===== config.mk =====
export PLATFORM = asap7
export DESIGN_NAME = no_clock_frame_seq
export DESIGN_NICKNAME = d
export VERILOG_FILES = /design/src/rtl/no_clock_frame_seq.sv
export SDC_FILE = /design/constraint.sdc
export NUM_CORES = 1
export LEC_CHECK = 0
export ABC_AREA = 1
export BUFFER_PORTS_ARGS = -buffer_cell BUFx2_ASAP7_75t_R
export CAP_MARGIN = 15
export CORE_ASPECT_RATIO = 0.75
export CORE_UTILIZATION = 45
export CORNER = WC
export CTS_CLUSTER_SIZE = 40
export DETAILED_ROUTE_END_ITERATION = 10
export PLACE_DENSITY = 0.76
export SLEW_MARGIN = 20
export SYNTH_ARGS = -nofsm -noshare
export SYNTH_HDL_FRONTEND = slang
export SYNTH_SLANG_ARGS = --single-unit

===== constraint.sdc =====
# times in ps, capacitances in fF
create_clock -name clk -period 1160 [get_ports clk]
set_input_delay 58 -clock clk [delete_from_list [all_inputs] [get_ports clk]]
set_output_delay 58 -clock clk [all_outputs]
set_load 2 [all_outputs]

===== src/rtl/no_clock_frame_seq.sv =====
// Frame sequencer around a combinational memory datapath: loads a frame word by word,
// lets the datapath settle, captures its outputs in one cycle, then streams them out.
module no_clock_frame_seq #(
    parameter int WIDTH         = 8,
    parameter int DEPTH         = 10,
    parameter int SETTLE_CYCLES = 1
) (
    input  logic                     clk,
    input  logic                     rst,
    input  logic [WIDTH-1:0]         in_data,
    input  logic                     in_valid,
    output logic                     in_ready,
    output logic [WIDTH-1:0]         mem_out [0:DEPTH-1],
    input  logic [WIDTH-1:0]         res_in  [0:DEPTH-1],
    output logic [WIDTH-1:0]         out_data,
    output logic                     out_valid,
    input  logic                     out_ready,
    output logic [$clog2(DEPTH)-1:0] out_index,
    output logic                     busy,
    output logic                     done,
    output logic [15:0]              frame_count
);

    localparam int IDX_W = $clog2(DEPTH);
    localparam int CNT_W = (SETTLE_CYCLES > 1) ? $clog2(SETTLE_CYCLES) : 1;
    localparam logic [IDX_W-1:0] LAST_IDX    = IDX_W'(DEPTH - 1);
    localparam logic [CNT_W-1:0] SETTLE_LOAD = CNT_W'(SETTLE_CYCLES - 1);

    typedef enum logic [1:0] {
        LOAD   = 2'd0,
        SETTLE = 2'd1,
        UNLOAD = 2'd2
    } state_t;

    state_t             state;
    state_t             state_next;
    logic [IDX_W-1:0]   wr_idx;
    logic [IDX_W-1:0]   rd_idx;
    logic [CNT_W-1:0]   settle_cnt;
    logic [WIDTH-1:0]   result [0:DEPTH-1];

    logic               load_fire;
    logic               load_last;
    logic               capture;
    logic               unload_fire;
    logic               unload_last;

    always_ff @(posedge clk) begin
        if (rst) begin
            state <= LOAD;
        end else begin
            state <= state_next;
        end
    end

    // All outputs decode from registered state/indices so no handshake input leaks through.
    always_comb begin
        state_next  = state;
        in_ready    = 1'b0;
        out_valid   = 1'b0;
        busy        = 1'b0;
        load_fire   = 1'b0;
        load_last   = 1'b0;
        capture     = 1'b0;
        unload_fire = 1'b0;
        unload_last = 1'b0;
        out_data    = result[rd_idx];
        out_index   = rd_idx;

        unique case (state)
            LOAD: begin
                in_ready  = 1'b1;
                load_fire = in_valid;
                load_last = in_valid && (wr_idx == LAST_IDX);
                if (load_last) begin
                    state_next = SETTLE;
                end
            end
            SETTLE: begin
                busy    = 1'b1;
                capture = (settle_cnt == '0);
                if (capture) begin
                    state_next = UNLOAD;
                end
            end
            UNLOAD: begin
                busy        = 1'b1;
                out_valid   = 1'b1;
                unload_fire = out_ready;
                unload_last = out_ready && (rd_idx == LAST_IDX);
                if (unload_last) begin
                    state_next = LOAD;
                end
            end
            default: begin
                state_next = LOAD;
            end
        endcase
    end

    // Frame register; it keeps the previous frame until each slot is overwritten.
    always_ff @(posedge clk) begin
        if (rst) begin
            wr_idx     <= '0;
            settle_cnt <= '0;
            for (int i = 0; i < DEPTH; i++) begin
                mem_out[i] <= '0;
            end
        end else begin
            if (load_fire) begin
                mem_out[wr_idx] <= in_data;
                if (load_last) begin
                    wr_idx     <= '0;
                    settle_cnt <= SETTLE_LOAD;
                end else begin
                    wr_idx <= wr_idx + IDX_W'(1);
                end
            end else if (state == SETTLE && !capture) begin
                settle_cnt <= settle_cnt - CNT_W'(1);
            end
        end
    end

    always_ff @(posedge clk) begin
        if (rst) begin
            rd_idx <= '0;
            for (int i = 0; i < DEPTH; i++) begin
                result[i] <= '0;
            end
        end else begin
            if (capture) begin
                rd_idx <= '0;
                for (int i = 0; i < DEPTH; i++) begin
                    result[i] <= res_in[i];
                end
            end else if (unload_fire) begin
                if (unload_last) begin
                    rd_idx <= '0;
                end else begin
                    rd_idx <= rd_idx + IDX_W'(1);
                end
            end
        end
    end

    always_ff @(posedge clk) begin
        if (rst) begin
            done        <= 1'b0;
            frame_count <= '0;
        end else begin
            done <= unload_last;
            if (unload_last) begin
                frame_count <= frame_count + 16'd1;
            end
        end
    end

endmodule


==> results of run 1 <==
==> cells in the final DEF (no fill, tap or decap), types with 3 or more instances in the layout <==
cell type    n
OR4x1       61
INVx1      207
BUFx10      18
AO21x1     150
NOR2x2       7
AO22x2      50
NOR3x1       4
NAND2x1     33
BUFx4f       3
INVx2        8
BUFx2      390
NOR2x1      47
OAI21x1     15
AND4x1       3
DFFHQNx1   190
AOI21x1     85
OR4x2        4
AND2x2       8
OA21x2      22
AO22x1      30
AND3x1      22
==> stage by stage <==
step	worst slack [ps]	total power, mW	instance area [µm²]	utilization (%)
after floorplan	780.8	0.1784	130.8	-
after global placement	534.1	0.1837	142.6	49.77
after detailed placement	531.7	0.1837	142.6	49.77
after CTS	471.8	0.3131	161.4	56.30
after global routing	440.7	0.3196	161.6	56.37
final	455.9	0.3125	161.6	56.37
==> sequential cells by signal, indices dropped and copies added (netlist names), named ones only <==
signal,cells
settle_cnt,1
state,2
result,80
mem_out,80
out_index,4
done,1
wr_idx,4
frame_count,16
==> routing by layer <==
layer	up-vias	global-route usage [%]	wire length, µm
M7	-	0	0
M6	0	0	0
M5	0	2.729	112
M4	146	3.575	372
M3	761	19.73	1444
M2	5532	25.13	1251
M1	4096	-	-
==> final cells by class <==
class                      count  area [µm²]  area share, %
sequential                   192       56.02          34.67
clock buffer                  25       4.666          2.888
tap                          108       3.149          1.949
clock inverter                 7       1.152         0.7129
inverter                     215       9.521          5.893
multi-input combinational    551       58.32          36.10
timing repair buffer         392       28.74          17.79
==> worst max-delay path, delay by kind of cell (launching register included) <==
family	cells	cell delay, ps
AO/OA/AOI/OAI	4	153
buffers and inverters	2	184
flip-flops	1	173
==> power by group through the flow <==
stage          registers (mW)  clock network [mW]  logic (mW)
3_5_place_dp            0.163                   0      0.0207
3_3_place_gp            0.163                   0      0.0208
4_1_cts                 0.157               0.127      0.0287
2_1_floorplan           0.163                   0      0.0157
6_report                0.157               0.126      0.0291
5_1_grt                 0.157               0.132      0.0303
==> logic make-up after synthesis <==
logic type / synth area share, %
compound gates: 29.56
buf+inv: 12.61
flops: 42.80
simple gates: 15.03
==> final timing paths <==
check                                     from                      endpoint  slack, ps  depth (start not counted)
setup / recovery                      register                   out_data[2]        456                          6
hold / removal                             rst      mem_out[45]$_SDFFE_PP0P_          5                          2
setup reg to reg         state[1]$_SDFFE_PP0P_      mem_out[78]$_SDFFE_PP0P_        589                          5
hold reg to reg   frame_count[10]$_SDFFE_PP0P_  frame_count[10]$_SDFFE_PP0P_         89                          1
==> impl_metrics.ini, run 1 <==
[grt]
groute.usage.overall_pct = 10.45
grt_pass1_vias = 9820
grt_overflow = 0
grt_max_degree = 63
grt_pass1_wl_um = 4939

[final_layout]
drive_above_1_share_pct = 38.28
n_antenna_cell = 0
finalNonFillerCells = 1490
fill_cells = 1373
syn2layout_area_growth_pct = 23.52
fin_nets = 1461

[synth]
ys_async_sr_fraction_pct = 0
synth_ff_type = DFFHQNx1
netlist_top_cells_count = INVx1, DFFHQNx1, AO21x1
synth.most_common_cell = INVx1
synth_warnings = 7
mappedNetlistArea_um2 = 130.8
yosysTopAreaCellShare_pct = 42.80
syn_nets = 1124
synth_top_cell_by_area = DFFHQNx1
ys_types = 29
synth.ff_latch_count = 192
postSynthCellCount = 1032
synth_area_leaders = DFFHQNx1, AO21x1, AOI21x1
ys_seq_area_share_pct = 42.80
post_synth.cell_area_avg_um2 = 0.1267

[run]
maxCapViolCount = 0

[worst_setup_path]
arrival_ps = 646
crit_path_top_delay_cell = DFFHQNx1
max_stage_delay_ps = 173
startpoint_type = register
critPathMaxFanout = 18
crit_top_cell = AO21x1
required_ps = 1102
crit_type = register to primary output
cp-end-kind = primary output
path_cells = INVx1 > AO21x1 > OA21x2 > AO21x1 > OAI21x1 > BUFx2

[sta]
fin_skew_ps = 8.971
period_minus_slack_ps = 704.1
whs_ps = 5.395
finalSetupTns_ps = 0
fin_crit_sh_pct = 60.70
max_clock_freq_ghz = 1.420
slew_violations = 0
slew_headroom_pct = 27.73
worstMarginPinSlew_ps = 231.3
finalHoldViolations = 0
rsz0062_at_grt = false
setup_viol = 0

[route]
drt_wl_total_um = 3180
drcViolationCount = 0
antenna_left = 0
firstDrtPassIters = 4
drt-initial-drc-count = 221
routed_wire_length_per_instance_um = 2.134
num_vias = 10540
viasPerCell = 7.070

[die]
num_io_pins = 204
dieArea_um2 = 363.6
die_h_um = 16.77
initial_core_util_pct = 45.64
core-area_um2 = 286.6
rows = 54
die_w_um = 21.69

[place]
portBuffers = 203
hpwl_um = 2078
dp_cells = 1279
gp_congestion = 0.5530

[power]
power_frac_clock_pct = 40.3
power_frac_comb_pct = 9.3
ir_drop_uv = 798.7
p_int_mw = 0.2364
power_switching_mw = 0.07389
power_density_nw_per_um2 = 1934
power_leakage_nw = 2191
seqPwrFrac_pct = 50.4
power_switching_share_pct = 23.64

[clock_network]
cts_hold_buffers = 177
h-tree-depth = 4
insertion_delay_ps = 128
cts_made_buffers = 17
post-cts-setup-buffers = 0
clock-sinks = 192
cts_buffer_depth = 2
cts-root-buf = BUFx4
cts_tree = built
clk_pin_slew_worst_paths_ps = 28
postCtsResizedCells = 0

[min_path]
hp-class = input pin to register

[outcome]
status = complete, no violations
Note: power is estimated with default switching activity, not from simulation.
==> run 2, diff against run 1 <==
Settings changed: ABC_AREA 1 to 0.
Clock period 1160 ps to 735 ps, I/O delays scaled along.
==> run 2 against run 1 <==
Against the previous run: non-clock buffer count grew 76; clock power grew 67%; sequential share of layout area grew 0.79 points; global-route usage shrank 0.14 points; final area shrank 2.2%; total power grew 60%; clock-buffer cell count shrank 2; via count shrank 6.0%; setup slack lost 320 ps; critical endpoint is now out_data[6].
==> impl_metrics.ini, run 2 <==
[outcome]
status = complete, no violations

[die]
die_h_um = 16.41
rows = 53
initial_core_util_pct = 45.39
die_w_um = 21.21
dieArea_um2 = 347.9
core-area_um2 = 274.3
num_io_pins = 204

[run]
maxCapViolCount = 0

[worst_setup_path]
arrival_ps = 565
path_cells = BUFx5 > AND2x2 > AO21x1 > AND3x1 > AOI21x1 > AO32x1 > BUFx2
r2r-end = mem_out[14]$_SDFFE_PP0P_
required_ps = 698
r2r_slack_ps = 248
crit_path_top_delay_cell = DFFHQNx3
critPathMaxFanout = 64
cp_top_family = buffers and inverters
startpoint_type = register
max_stage_delay_ps = 93
cp-end-kind = primary output
crit_type = register to primary output
rr_startpoint = state[1]$_SDFFE_PP0P_
reg2regPathDepth = 5
critical_path_buf_inv_count = 2

[route]
firstDrtPassIters = 4
antenna_left = 0
drcViolationCount = 0
routed_wire_length_per_instance_um = 2.071
viasPerCell = 6.836
drt-initial-drc-count = 249
drt_wl_total_um = 3001
num_vias = 9906

[grt]
grt_max_degree = 85
groute.usage.overall_pct = 10.31
grt_pass1_wl_um = 4602
grt_pass1_vias = 9348
grt_overflow = 0

[sta]
rsz0062_at_grt = false
max_clock_freq_ghz = 1.663
worstMarginPinSlew_ps = 225.1
finalSetupTns_ps = 0
slew_headroom_pct = 29.67
period_minus_slack_ps = 601.3
setup_viol = 0
finalHoldViolations = 0
fin_crit_sh_pct = 81.81
fin_skew_ps = 7.893
setup_ws_ps = 133.7
slew_violations = 0

[power]
seqPwrFrac_pct = 50.0
p_int_mw = 0.3813
power_switching_mw = 0.1165
power_leakage_nw = 2292
power_switching_share_pct = 23.30
power_frac_comb_pct = 8.1
total_power_mw = 0.5001
power_frac_clock_pct = 42.0
ir_drop_uv = 1378
power_density_nw_per_um2 = 3166

[clock_network]
insertion_delay_ps = 128
cts_buffer_depth = 2
cts_tree = built
post-cts-setup-buffers = 0
clk_pin_slew_worst_paths_ps = 29
cts-root-buf = BUFx4
h-tree-depth = 4
clock-sinks = 192
cts_made_buffers = 17

[synth]
mappedNetlistArea_um2 = 124.5
synth_warnings = 7
netlist_top_cells_count = INVx1, DFFHQNx1, BUFx2
ys_seq_area_share_pct = 44.96
synth.ff_latch_count = 192
ys_async_sr_fraction_pct = 0
ys_types = 30
yosysTopAreaCellShare_pct = 44.96
syn_nets = 1085
synth_ff_type = DFFHQNx1
post_synth.cell_area_avg_um2 = 0.1254
postSynthCellCount = 993
synth_top_cell_by_area = DFFHQNx1
synth_area_leaders = DFFHQNx1, OA211x2, AO22x1
synth.most_common_cell = INVx1

[place]
portBuffers = 203
gp_congestion = 0.5647
pre_cts_slack_ps = 256.8
hpwl_um = 1819
dp_cells = 1157

[min_path]
min-delay-start = in_data[6]
worstHoldEndpoint = mem_out[30]$_SDFFE_PP0P_
hold_depth = 3
hp-class = input pin to register

[final_layout]
n_antenna_cell = 0
layout_commonest_cell = BUFx2
fin_nets = 1422
finalNonFillerCells = 1449
drive_above_1_share_pct = 48.25
reg_top3 = mem_out: 80 flops, result: 80 flops, frame_count: 16 flops
final_cell_mix = BUFx2, INVx1, DFFHQNx1
syn2layout_area_growth_pct = 26.85
## run 2: kinds of logic (layout without fill, tap and decap cells)
logic type / count (synthesis) / count (layout) / synth area share [%]
simple gates: 202 / 202 / 14.84
xor+xnor: 12 / 12 / 1.639
compound gates: 242 / 242 / 22.76
buf+inv: 345 / 695 / 15.80
flops: 192 / 192 / 44.96
## run 2: how the worst max path moves through the flow
| stage | end | slack [ps] | cells past startpoint |
|---|---|---|---|
| 6_report | out_data[6] | 134 | 7 |
| 5_1_grt | out_data[1] | 110 | 7 |
| 4_1_cts | out_data[6] | 133 | 7 |
| 3_5_place_dp | mem_out[14]$_SDFFE_PP0P_ | 257 | 5 |
| 3_3_place_gp | result[8][5]$_SDFFCE_PN0P_ | 262 | 5 |
| 2_1_floorplan | mem_out[14]$_SDFFE_PP0P_ | 301 | 8 |
## run 2: metal layers
metal | wire length [µm] | up-vias | part of all wire, % | global-route usage [%]
M4 | 364 | 155 | 12 | 3.662
M6 | 0 | 0 | 0 | 0
M5 | 127 | 0 | 4.2 | 3.298
M7 | 0 | - | 0 | 0
M3 | 1399 | 719 | 47 | 19.87
M1 | - | 3842 | - | -
M2 | 1111 | 5190 | 37 | 23.67
## run 2: power groups by stage
stage / clock [mW] / sequential, mW / combinational (mW)
after floorplan: 0 / 0.258 / 0.0182
after global placement: 0 / 0.259 / 0.0267
after detailed placement: 0 / 0.259 / 0.0267
after CTS: 0.210 / 0.250 / 0.0383
after global routing: 0.218 / 0.250 / 0.0422
final: 0.210 / 0.250 / 0.0405
## run 2: worst reg2reg max path, stage by stage, from the launching register on
cell,delay [ps]
DFFHQNx1,107
AND2x2,73
NAND2x1,41
OR5x1,151
NAND2x1,46
OA211x2,46
## run 2: repair_timing
item                      4_1_cts  5_1_grt
resized for setup               0        0
hold buffers                  240       16
hold endpoints to repair      166       86
## run 2: final cells by class
type | count | area, µm²
clock buffers | 23 | 4.753
clock inverters | 9 | 1.764
fillers | 1246 | 116.4
inverters | 195 | 8.573
multi-input cells | 456 | 48.86
flip-flops and latches | 192 | 56.02
well taps | 106 | 3.091
repair buffers | 468 | 34.89
## run 2: through the flow
stage / hold WS (ps) / util [%] / area [µm²]
floorplan: 28.07 / - / 124.5
global placement: 73.36 / 48.04 / 131.8
detailed placement: 73.96 / 48.04 / 131.8
CTS: -61.16 / 56.79 / 155.8
global route: 1.147 / 57.58 / 157.9
finish: 9.906 / 57.58 / 157.9
==> run 3, diff against run 2 <==
Clock period 735 ps to 620 ps, I/O delays scaled along.
==> run 3 against run 2 <==
Against the previous run: combinational power rose by 19%; via count rose by 0.42%; clock skew rose by 0.63 ps; critical path type unchanged; largest cell class unchanged.
==> impl_metrics.ini, run 3 (synthesized netlist as in run 2, its figures left out) <==
[route]
num_vias = 9948
drt_wl_total_um = 2994
drt-initial-drc-count = 214
routed_wire_length_per_instance_um = 2.058
antenna_left = 0
drcViolationCount = 0
viasPerCell = 6.837
firstDrtPassIters = 4

[sta]
finalHoldViolations = 0
max_clock_freq_ghz = 1.719
rsz0062_at_grt = false
slew_headroom_pct = 21.74
setup_viol = 0
fin_skew_ps = 8.519
setup_ws_ps = 38.10
worstMarginPinSlew_ps = 250.4
fin_crit_sh_pct = 93.86
finalSetupTns_ps = 0
slew_violations = 0
period_minus_slack_ps = 581.9

[final_layout]
syn2layout_area_growth_pct = 26.60
fin_nets = 1428
n_antenna_cell = 0
utilization_pct = 57.46
fill_cells = 1275
final_cell_mix = BUFx2, INVx1, DFFHQNx1
layout_commonest_cell = BUFx2
drive_above_1_share_pct = 48.48
reg_top3 = mem_out: 80 flops, result: 80 flops, frame_count: 16 flops
final_cell_area_um2 = 157.6

[clock_network]
cts_tree = built
cts_hold_buffers = 240
clk_pin_slew_worst_paths_ps = 29
h-tree-depth = 4
cts_buffer_depth = 2
post-cts-setup-buffers = 0
clock-sinks = 192
insertion_delay_ps = 127
postCtsResizedCells = 0
cts-root-buf = BUFx4
cts_made_buffers = 17

[grt]
grt_overflow = 0
grt_max_degree = 103
grt_pass1_wl_um = 4608
groute.usage.overall_pct = 10.23
grt_pass1_vias = 9345

[place]
portBuffers = 203
pre_cts_slack_ps = 148.0
gp_congestion = 0.5626
postPlaceCellArea_um2 = 131.9
hpwl_um = 1824

[die]
dieArea_um2 = 347.9
num_io_pins = 204
die_h_um = 16.41
initial_core_util_pct = 45.39
core-area_um2 = 274.3
die_w_um = 21.21
rows = 53

[worst_setup_path]
max_stage_delay_ps = 129
critical_path_buf_inv_count = 2
path_cells = INVx1 > OA211x2 > OR3x1 > AO32x1 > BUFx2
required_ps = 589
arrival_ps = 551
cp-end-kind = primary output
crit_type = register to primary output
startpoint_type = register
crit_path_top_delay_cell = DFFHQNx1
cp_top_family = compound AO/OA/AOI/OAI gates
critPathMaxFanout = 10

[run]
maxCapViolCount = 0

[min_path]
hp-class = input pin to register

[power]
power_density_nw_per_um2 = 3741
power_leakage_nw = 2269
ir_drop_uv = 2030

[outcome]
status = complete, no violations
## run 3: layout make-up
| type | instances | area [µm²] | share of cell area, % |
|---|---|---|---|
| sequential | 192 | 56.02 | 35.53 |
| inverter | 195 | 8.573 | 5.438 |
| clock buffer | 23 | 4.709 | 2.987 |
| multi-input combinational | 456 | 48.86 | 30.99 |
| timing repair buffer | 474 | 34.76 | 22.05 |
| clock inverter | 9 | 1.633 | 1.036 |
| tap | 106 | 3.091 | 1.961 |
## run 3: routing by layer
layer  share of wire, %  wire length [µm]  track usage, %  up-vias
M3                   46              1371           19.62      773
M2                   38              1147           24.20     5176
M1                    -                 -               -     3856
M7                    0                 0               0        -
M5                  3.9               116           2.929        0
M4                   12               358           3.329      143
M6                    0                 0               0        0
## run 3: per-stage QoR
stage	hold WS [ps]	total power [mW]	instances
floorplan	22.32	0.3272	993
global placement	67.61	0.3384	1157
detailed placement	68.02	0.3383	1157
CTS	-65.36	0.5884	1429
global route	-0.4205	0.6025	1455
finish	6.766	0.5897	1455
## run 3: worst register-to-register path, stage by stage (launching register included)
cell	delay, ps
DFFHQNx1	107
AND2x2	73
NAND2x1	41
OR5x1	152
NAND2x1	40
OA211x2	45
## run 3: report_power, final
group	switching, mW	internal, mW	total (mW)
logic	0.0205	0.0259	0.0481
registers	0.00263	0.293	0.296
clock network	0.114	0.132	0.245
## run 3: worst paths after layout
kind	cells past startpoint	startpoint	slack (ps)	end
worst max-delay path	5	register	38	out_data[5]
worst min register to register	1	settle_cnt$_SDFFE_PP0P_	78	settle_cnt$_SDFFE_PP0P_
worst max register to register	5	state[1]$_SDFFE_PP0P_	139	mem_out[23]$_SDFFE_PP0P_
worst min-delay path	3	in_data[5]	7	mem_out[45]$_SDFFE_PP0P_
